==> src/rtl/proc_pkg.sv <==
`default_nettype none
// ----------------------------------------------------------------------------
// proc_pkg : shared types and widths for the 2-stage core front end
// Rev 1.0
// ----------------------------------------------------------------------------
package proc_pkg;

  localparam int INSTR_W = 32;
  localparam int PC_W    = 32;
  localparam int IMM_W   = 16;
  localparam int JT_W    = 26;

  typedef enum logic [1:0] {
    BOOT  = 2'd0,
    IDLE  = 2'd1,
    WAIT  = 2'd2,
    DRAIN = 2'd3
  } fetch_state_t;

  // Word offset to sign-extended byte offset.
  function automatic logic [PC_W-1:0] sext_imm(input logic [IMM_W-1:0] imm);
    return {{(PC_W-IMM_W-2){imm[IMM_W-1]}}, imm, 2'b00};
  endfunction

endpackage
`default_nettype wire

==> src/rtl/npc_calc.sv <==
`default_nettype none
// ----------------------------------------------------------------------------
// npc_calc : redirect decision and branch/jump target from execute
// Rev 1.0
// ----------------------------------------------------------------------------
module npc_calc
  import proc_pkg::*;
(
  input  logic             ex_resolve,
  input  logic             ex_branch,
  input  logic             ex_zero,
  input  logic             ex_jump,
  input  logic [PC_W-1:0]  ex_pc,
  input  logic [IMM_W-1:0] ex_imm,
  input  logic [JT_W-1:0]  ex_jtarget,
  output logic             taken,
  output logic [PC_W-1:0]  target
);

  logic [PC_W-1:0] pc4;
  logic [PC_W-1:0] btgt;
  logic [PC_W-1:0] jtgt;

  always_comb begin
    pc4    = ex_pc + PC_W'(4);
    btgt   = pc4 + sext_imm(ex_imm);
    jtgt   = {pc4[PC_W-1:PC_W-4], ex_jtarget, 2'b00};
    taken  = ex_resolve && (ex_jump || (ex_branch && ex_zero));
    target = ex_jump ? jtgt : btgt;
  end

endmodule
`default_nettype wire

==> src/rtl/fetch_sequencer.sv <==
`default_nettype none
// ----------------------------------------------------------------------------
// fetch_sequencer : PC owner, req/ack imem fetch, one-entry output slot
// Rev 1.0
// ----------------------------------------------------------------------------
module fetch_sequencer
  import proc_pkg::*;
#(
  parameter int          IMEM_AW  = 6,
  parameter logic [31:0] RESET_PC = 32'h0,
  parameter int          CNT_W    = 16
) (
  input  logic               clk,
  input  logic               rst_n,
  output logic               imem_req,
  output logic [IMEM_AW-1:0] imem_addr,
  input  logic               imem_ack,
  input  logic [INSTR_W-1:0] imem_rdata,
  output logic               if_valid,
  output logic [INSTR_W-1:0] if_instr,
  output logic [PC_W-1:0]    if_pc,
  input  logic               ex_ready,
  input  logic               ex_resolve,
  input  logic               ex_branch,
  input  logic               ex_zero,
  input  logic               ex_jump,
  input  logic [PC_W-1:0]    ex_pc,
  input  logic [IMM_W-1:0]   ex_imm,
  input  logic [JT_W-1:0]    ex_jtarget,
  output logic [PC_W-1:0]    pc,
  output logic [CNT_W-1:0]   flush_cnt
);

  fetch_state_t       state_q, state_d;
  logic [PC_W-1:0]    pc_q, pc_d, pc_inc;
  logic               req_q, req_d;
  logic [IMEM_AW-1:0] addr_q, addr_d;
  logic               valid_q, valid_d;
  logic [INSTR_W-1:0] instr_q, instr_d;
  logic [PC_W-1:0]    ifpc_q, ifpc_d;
  logic [CNT_W-1:0]   cnt_q, cnt_d;
  logic               taken;
  logic [PC_W-1:0]    target;

  npc_calc u_npc_calc (
    .ex_resolve (ex_resolve),
    .ex_branch  (ex_branch),
    .ex_zero    (ex_zero),
    .ex_jump    (ex_jump),
    .ex_pc      (ex_pc),
    .ex_imm     (ex_imm),
    .ex_jtarget (ex_jtarget),
    .taken      (taken),
    .target     (target)
  );

  assign pc_inc = pc_q + PC_W'(4);

  always_comb begin
    state_d = state_q;
    pc_d    = pc_q;
    req_d   = req_q;
    addr_d  = addr_q;
    valid_d = valid_q;
    instr_d = instr_q;
    ifpc_d  = ifpc_q;
    cnt_d   = cnt_q;

    if (valid_q && ex_ready) valid_d = 1'b0;

    unique case (state_q)
      BOOT: state_d = IDLE;
      IDLE: begin
        if (!valid_q || ex_ready) begin
          state_d = WAIT;
          req_d   = 1'b1;
          addr_d  = pc_q[IMEM_AW+1:2];
        end
      end
      WAIT: begin
        if (imem_ack) begin
          // A full, unconsumed slot cannot take the word; it is refetched later.
          if (!valid_q || ex_ready) begin
            valid_d = 1'b1;
            instr_d = imem_rdata;
            ifpc_d  = pc_q;
            pc_d    = pc_inc;
            if (ex_ready) begin
              addr_d = pc_inc[IMEM_AW+1:2];
            end else begin
              state_d = IDLE;
              req_d   = 1'b0;
            end
          end else begin
            state_d = IDLE;
            req_d   = 1'b0;
          end
        end
      end
      DRAIN: begin
        if (imem_ack) begin
          state_d = IDLE;
          req_d   = 1'b0;
        end
      end
    endcase

    if (taken) begin
      pc_d    = target;
      valid_d = 1'b0;
      instr_d = instr_q;
      ifpc_d  = ifpc_q;
      if (cnt_q != {CNT_W{1'b1}}) cnt_d = cnt_q + CNT_W'(1);
      unique case (state_q)
        WAIT: begin
          req_d = 1'b1;
          if (imem_ack) begin
            state_d = WAIT;
            addr_d  = target[IMEM_AW+1:2];
          end else begin
            state_d = DRAIN;
            addr_d  = addr_q;
          end
        end
        IDLE: begin
          state_d = IDLE;
          req_d   = 1'b0;
          addr_d  = addr_q;
        end
        BOOT, DRAIN: ;
      endcase
    end
  end

  always_ff @(posedge clk) begin
    if (!rst_n) begin
      state_q <= BOOT;
      pc_q    <= RESET_PC;
      req_q   <= 1'b0;
      addr_q  <= RESET_PC[IMEM_AW+1:2];
      valid_q <= 1'b0;
      instr_q <= '0;
      ifpc_q  <= '0;
      cnt_q   <= '0;
    end else begin
      state_q <= state_d;
      pc_q    <= pc_d;
      req_q   <= req_d;
      addr_q  <= addr_d;
      valid_q <= valid_d;
      instr_q <= instr_d;
      ifpc_q  <= ifpc_d;
      cnt_q   <= cnt_d;
    end
  end

  assign imem_req  = req_q;
  assign imem_addr = addr_q;
  assign if_valid  = valid_q;
  assign if_instr  = instr_q;
  assign if_pc     = ifpc_q;
  assign pc        = pc_q;
  assign flush_cnt = cnt_q;

endmodule
`default_nettype wire

==> config.mk <==
export PLATFORM = asap7
export DESIGN_NAME = fetch_sequencer
export DESIGN_NICKNAME = d
export VERILOG_FILES = /design/src/rtl/proc_pkg.sv /design/src/rtl/npc_calc.sv /design/src/rtl/fetch_sequencer.sv
export SDC_FILE = /design/constraint.sdc
export NUM_CORES = 1
export LEC_CHECK = 0
export ABC_AREA = 1
export CAP_MARGIN = 10
export CORE_MARGIN = 2
export CORE_UTILIZATION = 25
export CORNER = TC
export DETAILED_ROUTE_END_ITERATION = 12
export DONT_BUFFER_PORTS = 1
export HOLD_SLACK_MARGIN = 3.0
export SYNTH_ARGS = -nofsm -noshare
export SYNTH_HDL_FRONTEND = slang
export SYNTH_HIERARCHICAL = 1
export SYNTH_MINIMUM_KEEP_SIZE = 0
export SYNTH_SLANG_ARGS = --single-unit
==> constraint.sdc <==
# times in ps, capacitances in fF
create_clock -name clk -period 550 [get_ports clk]
set_input_delay 27.5 -clock clk [delete_from_list [all_inputs] [get_ports clk]]
set_output_delay 27.5 -clock clk [all_outputs]
set_load 2 [all_outputs]
==> impl_results.md, run 1 <==
* Required time at the worst-slack endpoint at 600 ps
* GRT Util Overall at 6.17%
* Mapped Cells at 1426
* Synthesized cell area at 159 um^2
* Total M3 wirelength after detailed routing at 1.86 mm
* Share of cells above drive strength 1 at 34.4%
* Post-synthesis area per instance at 0.112 um^2
* Post-layout nets at 1633
* Type of origin of the critical path: input port
* Period Utilization, post-route at 72.4%
* Effective utilization at floorplan at 25.5%
* Unrepaired setup endpoints after global routing: no
* Final-layout setup total negative slack at 0 ps
* Clock transition time at the flip-flop clock pins of the worst setup and hold paths at 12 ps
* Sum of routed wire segments on M2 at 1.76 mm
* HPWL Detailed at 3.63 mm
* Crit path DAT at 448 ps
* Final WL at 4.45 mm
* Flip-flop and latch count after synthesis at 122
* M4 wire length at 644 um
* Wire length of the first global-routing pass at 6.59 mm
* Pleak at 149 nW
* Most frequent CP cell: NAND2x1
* Placed standard-cell area at 162 um^2
* Remaining DRCs at 0
* Non-filler cells, final at 1761
* Run status: complete, no violations
* Die X at 29.2 um
* Router iterations before antenna repair at 4
* Final GP Congestion at 0.574
* Site Rows at 92
* Crit path largest cell delay at 32 ps
* Worst-path fanout max at 6
* Vias at 11900
* Areal power density over the cells at 5560 mW/mm^2
* YS warnings at 33
* Std-Cell Core Area at 625 um^2
* Maximum count of clock buffers along a single path at 2
* Final antenna-violating net count at 0
* Number of clock buffers inserted by TritonCTS at 17
* Worst supply voltage drop on vdd at 2710 uV
* CTS Root Buffer Type: BUFx8
* Final critical-path required period at 398 ps
* Vias in the first global route at 11000
* Pin count of the biggest net entering global routing at 82
* Layout Skew at 6.60 ps
* Number of top-level design ports at 234
* Min-Delay Path Class: in -> reg
* Die Footprint at 855 um^2
* Count of unique library cells instantiated by Yosys at 43
* CTS tree: built
* Sequential element share of the synthesized area at 22.3%
* Critical setup path kind: in -> reg
* Max capacitance violation total at 0
* Antenna diode count at 0
* Y dimension of the die at 29.2 um
* Remaining max-slew budget at the tightest pin at 23.9%
* Sequence of cells on the critical path: NAND2x2 -> NOR2x2 -> NAND2x2 -> NOR2x2 -> NAND2x1 -> NAND2x1 -> AOI21x1 -> NOR2x1 -> NAND2x1 -> NOR2x1 -> NAND2x1 -> NOR2x2 -> NAND2x2 -> INVx2 -> OAI21x1 -> NAND2x1 -> AOI21x1 -> AND2x2 -> AO21x1 -> AOI21x1 -> AOI21x1
* DR WL/cell at 2.53 um
* Max H-tree Level at 4
* Setup-violating endpoint count in the final report at 0
* Setup crit end kind: flop
* Design area at 180 um^2
* Synthesized netlist net count at 1542
* Post-layout power at 0.00100 W
* Post-synthesis to final-layout area growth at 12.9%
* Initial DRC Count at 148
* IO Port Bufs at 0
* CP max stage cell: NOR2x2
* Placed cell count at 1613
* Setup bufs post-CTS at 0
* Max Fclk at 2510 MHz
* Worst-Skew Late Latency at 79 ps
* Sink Count at 122
* Total grt overflow at 0
* Via count normalized by instance count at 6.76
* Total count of max-transition violations in the final report at 0
* Reg2reg setup slack at 168 ps
* Final-report hold violation count at 0
* Worst Tran Pin Value at 243 ps
==> through the flow <==
stage	hold slack (ps)	worst slack (ps)	utilization, %
after floorplan	49.2	114	-
after global placement	44.1	90.5	25.9
after detailed placement	43.9	84.7	25.9
after CTS	3.05	154	28.8
after global routing	3.66	129	28.8
final	6.03	152	28.8
==> report_power, final <==
part	switching (W)	total [W]	internal, W
logic	0.000138	0.000242	0.000104
clock network	0.000148	0.000461	0.000313
registers	0.0000109	0.000297	0.000286
==> cell families after synthesis <==
logic type / Yosys count / synth area share [%]
xor gates and xnor gates: 67 / 6.77
and+or+nand+nor: 516 / 32.2
adders and majority gates: 4 / 0.421
AOI/OAI and AO/OA: 424 / 28.7
DFF: 122 / 22.3
buffers and inverters: 293 / 9.58
==> synthesized netlist by cell type, drive strengths merged <==
cell,n,area (um^2)
FA,2,0.408
AOI211,6,1.05
AO32,1,0.117
BUF,50,4.29
INV,243,11.0
OR2,5,0.437
AOI21,104,12.1
OA211,6,0.700
AO221,1,0.146
OAI22,2,0.292
NAND3,20,3.60
AND2,72,6.30
AND4,4,0.408
OAI21,66,7.70
NAND2,182,17.3
OR4,3,0.306
XOR2,58,9.33
NOR2,175,16.8
AO22,11,1.44
DFFHQN,122,35.6
OR3,15,1.31
OA21,147,15.0
MAJ,2,0.262
XNOR2,9,1.44
AO21,78,6.87
AOI22,2,0.292
NOR3,16,2.70
AND3,24,2.11
==> worst paths after layout <==
kind,from,end,cells after the start
worst max-delay path,ex_pc[2],pc[31],21
worst min-delay path,ex_jtarget[1],imem_addr[1],4
worst max register to register,state_q[1],if_instr[23],7
worst min register to register,if_pc[22],if_pc[22],1
==> area by class of cell <==
cell class                      instances  area (um^2)
Timing Repair Buffer                  122         9.08
Multi-Input combinational cell       1011          108
Tap cell                              231         6.74
Fill cell                            2706          445
Clock buffer                           23         7.70
Clock inverter                          9         1.36
Inverter                              243         11.0
Sequential cell                       122         35.6
==> routing by layer <==
layer	track usage (%)	share of wire (%)	up-vias
M1	-	-	4713
M2	13.7	39	6394
M3	10.8	42	664
M4	4.07	14	123
M5	1.88	4.4	4
M6	0	0	2
M7	0	0	-
==> worst max-delay path, delay by kind of cell <==
family	cells	cell delay [ps]
AO/OA/AOI/OAI	6	86
buffers and inverters	1	9
AND/OR/NAND/NOR	14	318
==> registers in the layout (all words and copies together), names as in the netlist <==
name and count:
imem_req 1, if_instr 32, if_valid 1, state_q 2, flush_cnt 16, pc 32, imem_addr 6, if_pc 32
==> repair_timing <==
action	in CTS	in global routing
hold endpoints to repair	99	0
hold buffers	116	0
endpoints found under the setup margin	0	0
==> cell usage in the layout (no fill, tap or decap), types with 17 or more instances in the layout <==
| cell | n |
|---|---|
| XOR2x2 | 56 |
| OAI21x1 | 66 |
| NAND2x1 | 159 |
| AO21x1 | 75 |
| NOR2x1 | 150 |
| INVx1 | 224 |
| AND3x1 | 23 |
| BUFx2 | 115 |
| NAND2x2 | 23 |
| AOI21x1 | 104 |
| OA21x2 | 147 |
| NOR2x2 | 25 |
| INVx2 | 17 |
| AND2x2 | 72 |
| NAND3x1 | 17 |
| DFFHQNx1 | 122 |
(Power assumes the default switching activity.)
==> run 2, diff against run 1 <==
==> constraint.sdc (replaced) <==
# times in ps, capacitances in fF
create_clock -name clk -period 420 [get_ports clk]
set_input_delay 21 -clock clk [delete_from_list [all_inputs] [get_ports clk]]
set_output_delay 21 -clock clk [all_outputs]
set_load 2 [all_outputs]
==> run 2 against run 1 <==
Clock power grew 23%. Sequential power is 31% higher. Largest power group unchanged. Final cell count rose by 8.2%. Setup slack got worse by 100 ps. Clock skew is 0.72 ps higher. Routed wire length rose by 5.1%. Clock-buffer cell count fell by 3. Via count rose by 6.3%. Critical path depth is 1 higher. Design area up 6.9%. Register-to-register slack worse by 95 ps. Non-clock buffer count is 144 higher.
==> impl_results.md, run 2 (synthesis results as in run 1) <==
* Run status: complete, no violations
* Y dimension of the die at 29.2 um
* Pin count of the biggest net entering global routing at 83
* Final antenna-violating net count at 0
* Start point of the worst hold path: ex_jtarget[10]
* Endpoint of the most critical register-to-register path: if_instr[6]
* HPWL Detailed at 3.76 mm
* Total grt overflow at 0
* Placed standard-cell area at 172 um^2
* Worst Tran Pin Value at 130 ps
* Site Rows at 92
* Placed cell count at 1722
* Post-synthesis to final-layout area growth at 20.8%
* Max H-tree Level at 4
* Leading cell type in the layout, fill and taps excluded: INVx1
* Total count of max-transition violations in the final report at 0
* Termination of the worst setup path: pc[28]
* Clock transition time at the flip-flop clock pins of the worst setup and hold paths at 13 ps
* Final critical-path required period at 371 ps
* Remaining DRCs at 0
* Worst-Skew Late Latency at 80 ps
* Die Footprint at 855 um^2
* Router iterations before antenna repair at 4
* Design area at 192 um^2
* Final GP Congestion at 0.568
* Worst slack after detailed placement at -23.8 ps
* Number of top-level design ports at 234
* Final design utilization at 30.8%
* Number of clock buffers inserted by TritonCTS at 17
* Sink Count at 122
* Setup crit end kind: flop
* Multi-input gate area in the final layout at 109 um^2
* Std-Cell Core Area at 625 um^2
* Vias at 12700
* CTS tree: built
* Period Utilization, post-route at 88.3%
* Final WL at 4.68 mm
* Initial DRC Count at 181
* Type of origin of the critical path: input port
* Launch point of the worst reg-to-reg path: state_q[1]
* Critical setup path kind: in -> reg
* Areal power density over the cells at 6800 mW/mm^2
* GRT Util Overall at 6.55%
* Effective utilization at floorplan at 25.5%
* Setup bufs post-CTS at 0
* Antenna diode count at 0
* Pleak at 167 nW
* Remaining max-slew budget at the tightest pin at 59.2%
* Post-layout nets at 1777
* Wire length of the first global-routing pass at 6.91 mm
* Max capacitance violation total at 0
* Maximum count of clock buffers along a single path at 2
* Min-Delay Path Class: in -> reg
* Worst-path fanout max at 4
* Crit path DAT at 435 ps
* Worst supply voltage drop on vdd at 4730 uV
* Reg2reg setup slack at 73 ps
* Filler cells at 2742
* Non-filler cells, final at 1905
* Commonest cells after routing, fill and taps aside: 221 x INVx1, 156 x NAND2x1, 150 x NOR2x1, 150 x BUFx2, 147 x OA21x2
* Final-report hold violation count at 0
* Die X at 29.2 um
* IO Port Bufs at 0
* Layout Skew at 7.32 ps
* Via count normalized by instance count at 6.64
* Max Fclk at 2700 MHz
* Unrepaired setup endpoints after global routing: no
* DR WL/cell at 2.46 um
* CTS Root Buffer Type: BUFx8
* Seq. cell area at 35.6 um^2
* Critical path origin: ex_pc[7]
* Setup-violating endpoint count in the final report at 0
* Vias in the first global route at 11600
* Depth of the worst register-to-register path at 9
* Share of cells above drive strength 1 at 40.4%
* Worst Setup Slack, final at 49.3 ps
* Required time at the worst-slack endpoint at 484 ps
run 2: cell types whose count changed in the layout (fill, tap and decap cells not counted), moves of 3 or more:
| cell | change |
|---|---|
| BUFx3 | +102 |
| BUFx2 | +35 |
| BUFx6f | +7 |
| INVx5 | +4 |
| INVx1 | -3 |
| NAND2x1 | -3 |
| NAND2x2 | +3 |
run 2: metal layers:
layer,wire [um],track usage [%]
M3,1970,11.5
M2,1840,14.5
M5,193,2.14
M6,0,0
M7,0,0
M4,671,4.18
run 2: worst min path at each step:
stage,cells after the start,slack (ps),end
5_1_grt,4,3,pc[14]
2_1_floorplan,2,43,if_valid
4_1_cts,5,3,if_instr[9]
3_3_place_gp,2,38,state_q[0]
3_5_place_dp,2,38,state_q[0]
6_report,4,7,pc[12]
run 2: what timing repair did:
| item | 4_1_cts | 5_1_grt |
|---|---|---|
| hold buffers | 151 | 0 |
| hold endpoints to repair | 109 | 0 |
| endpoints found under the setup margin | 0 | 0 |
run 2: report_power, final:
part           switching (W)  internal, W
Combinational       0.000190     0.000164
Clock               0.000205     0.000360
Sequential         0.0000144     0.000374
Total               0.000410     0.000898
run 2: stage by stage:
stage / hold slack, ps / setup TNS, ps / total power, W
after floorplan: 42.7 / -3.68 / 0.000670
after global placement: 37.6 / -138 / 0.000721
after detailed placement: 38.3 / -187 / 0.000724
after CTS: 3.01 / 0 / 0.00132
after global routing: 3.16 / 0 / 0.00135
final: 7.09 / 0 / 0.00131
run 2: cell type report:
class	count	share of cell area, %
multi-input cells	1011	56.5
flip-flops and latches	122	18.5
repair buffers	266	11.2
inverters	243	5.73
well taps	231	3.50
clock buffers	20	3.44
clock inverters	12	1.14
run 2: worst max-delay path: stages:
cell	delay [ps]
NAND2x1	21
NOR2x1	30
NAND2x2	25
NOR2x2	20
NAND2x1	22
NAND2x1	13
AOI21x1	17
NOR2x1	23
INVx1	15
NOR2x1	28
NAND2x2	30
NOR2x2	21
INVx2	10
NOR2x1	17
INVx2	11
AOI21x1	12
OAI21x1	15
NAND2x1	11
AND2x2	20
AO21x1	24
AOI21x1	14
AOI21x1	10
==> run 3, diff against run 2 <==
--- a/config.mk
+++ b/config.mk
@@ -8,7 +8,7 @@
 export ABC_AREA = 1
 export CAP_MARGIN = 10
 export CORE_MARGIN = 2
-export CORE_UTILIZATION = 25
+export CORE_UTILIZATION = 45
 export CORNER = TC
 export DETAILED_ROUTE_END_ITERATION = 12
 export DONT_BUFFER_PORTS = 1
==> constraint.sdc (replaced) <==
# times in ps, capacitances in fF
create_clock -name clk -period 320 [get_ports clk]
set_input_delay 16 -clock clk [delete_from_list [all_inputs] [get_ports clk]]
set_output_delay 16 -clock clk [all_outputs]
set_load 2 [all_outputs]
==> run 3 against run 2 <==
The flow now finishes with violations (negative setup slack). Total power increased by 16%. First-iteration DRC count decreased by 23%. Design area increased by 3.3%. Worst hold slack got worse by 2.7 ps. Die area decreased by 39%. Register-to-register slack got worse by 73 ps. Clock skew decreased by 1.7 ps. Non-clock buffer count increased by 143. Critical path depth decreased by 3. Largest cell class unchanged. Largest power group is now combinational cells.
==> impl_results.md, run 3 (synthesis results as in run 1) <==
* Multi-input gate area in the final layout at 109 um^2
* M4 Resource Use GR at 4.59%
* Depth of the worst register-to-register path at 11
* Final critical-path required period at 357 ps
* CP max stage cell: NAND2x2
* Areal power density over the cells at 7650 mW/mm^2
* IO Port Bufs at 0
* Run status: complete, but fails checks
* Number of top-level design ports at 234
* CTS tree: built
* Type of origin of the critical path: input port
* Start point of the worst hold path: rst_n
* Worst-path fanout max at 5
* Final-report hold violation count at 0
* Wire length of the first global-routing pass at 6.86 mm
* Seq. cell area at 35.6 um^2
* Worst-Skew Late Latency at 85 ps
* M3 global-route usage at 22.1%
* Effective utilization at floorplan at 45.6%
* Total grt overflow at 0
* Busiest grt layer: M3
* Layout Skew at 5.59 ps
* Post-layout nets at 1920
* Leading cell type in the layout, fill and taps excluded: BUFx2
* Sink Count at 122
* Launch point of the worst reg-to-reg path: flush_cnt[1]
* Worst supply voltage drop on vdd at 3070 uV
* Max Fclk at 2800 MHz
* Site Rows at 69
* Pin count of the biggest net entering global routing at 77
* Min-Delay Path Class: in -> reg
* Setup-violating endpoint count in the final report at 18
* Die Footprint at 520 um^2
* Share of cells above drive strength 1 at 46.1%
* Vias at 13100
* Remaining max-slew budget at the tightest pin at 55.6%
* Period Utilization, post-route at 111%
* Violations in the final reports: negative setup slack
* Antenna diode count at 0
* Filler cells at 1919
* Clock transition time at the flip-flop clock pins of the worst setup and hold paths at 15 ps
* Final antenna-violating net count at 0
* Required time at the worst-slack endpoint at 389 ps
* Y dimension of the die at 22.8 um
* Final WL at 4.47 mm
* Std-Cell Core Area at 349 um^2
* Post-synthesis to final-layout area growth at 24.7%
* Hold Crit Endpoint: pc[9]
* Remaining DRCs at 0
* Reg2reg setup slack at -0.3 ps
* Max H-tree Level at 4
* Commonest cells after routing, fill and taps aside: 244 x BUFx2, 215 x INVx1, 155 x BUFx3
* Number of clock buffers inserted by TritonCTS at 17
* HPWL Detailed at 3.53 mm
* Maximum count of clock buffers along a single path at 2
* Initial DRC Count at 139
* DR WL/cell at 2.29 um
* Hold Crit Depth at 3
* Critical setup path kind: in -> reg
* Final design utilization at 56.9%
* Crit path DAT at 426 ps
* Worst Tran Pin Value at 142 ps
* Pleak at 177 nW
* Sequence of cells on the critical path: NAND2x2 -> NOR2x2 -> NAND2x2 -> NOR3x2 -> BUFx6f -> NOR2x2 -> XOR2x2 -> BUFx3 -> NOR2x2 -> NAND3x1 -> NOR2x1 -> OAI21x1 -> NAND2x1 -> XOR2x2 -> AOI21x1 -> AND2x2 -> AO21x1 -> AOI21x1 -> AOI21x1
* Total count of max-transition violations in the final report at 0
* Die X at 22.8 um
* GRT Util Overall at 10.3%
* Unrepaired setup endpoints after global routing: yes
* M2 track demand over resource in global routing at 20.2%
* Final GP Congestion at 0.588
* CTS Root Buffer Type: BUFx4
* Worst Setup Slack, final at -36.8 ps
* Via count normalized by instance count at 6.69
* Final worst hold slack at 4.37 ps
* Setup crit end kind: flop
* Endpoint of the most critical register-to-register path: flush_cnt[11]
* Vias in the first global route at 12500
* Max capacitance violation total at 0
* Crit path largest cell delay at 35 ps
* Router iterations before antenna repair at 3
-- run 3: metrics by stage --
step           power, W  setup TNS, ps  setup WS, ps  instance area (um^2)  std cells
2_1_floorplan  0.000880          -1432         -98.4                   160       1426
4_1_cts         0.00152           -329         -33.4                   198       1947
5_1_grt         0.00157           -638         -50.0                   199       1955
3_3_place_gp   0.000960          -2168          -121                   173       1659
6_report        0.00152           -409         -36.8                   199       1955
3_5_place_dp   0.000962          -2253          -124                   173       1659
-- run 3: layout make-up --
class / instances / area share, %
multi-input combinational: 1011 / 55.1
sequential: 122 / 17.9
timing repair buffer: 409 / 16.7
inverter: 243 / 5.59
clock buffer: 28 / 2.48
tap: 138 / 2.03
clock inverter: 4 / 0.147
-- run 3: how the worst max path moves through the flow --
stage                  end  cells past startpoint      from  slack (ps)
global route        pc[29]                     19  ex_pc[2]         -50
global placement    pc[31]                     21  ex_pc[3]        -121
detailed placement  pc[31]                     21  ex_pc[3]        -124
finish              pc[29]                     19  ex_pc[2]         -37
floorplan           pc[30]                     19  ex_pc[3]         -98
CTS                 pc[29]                     19  ex_pc[2]         -33
-- run 3: worst max-delay path: cells and delay by family --
kind / cells / cell delay [ps]
AOI/OAI and AO/OA: 5 / 78
xor gates and xnor gates: 2 / 65
buffers and inverters: 2 / 47
and+or+nand+nor: 10 / 213
-- run 3: what timing repair did --
action,in CTS,in global routing
hold buffers,241,1
setup endpoints to repair,17,68
setup buffers,16,11
pin swaps,60,18
hold endpoints to repair,113,1
-- run 3: metal layers --
metal	vias to the layer above	wire [um]
M6	0	0
M2	6967	1540
M3	679	2240
M5	0	189
M4	139	504
M1	5285	-
M7	-	0
-- run 3: report_power, final --
part	internal [W]	switching (W)	leakage [nW]
registers	0.000490	0.0000182	26.9
logic	0.000250	0.000264	143
clock network	0.000312	0.000186	7.42
total	0.00105	0.000468	177
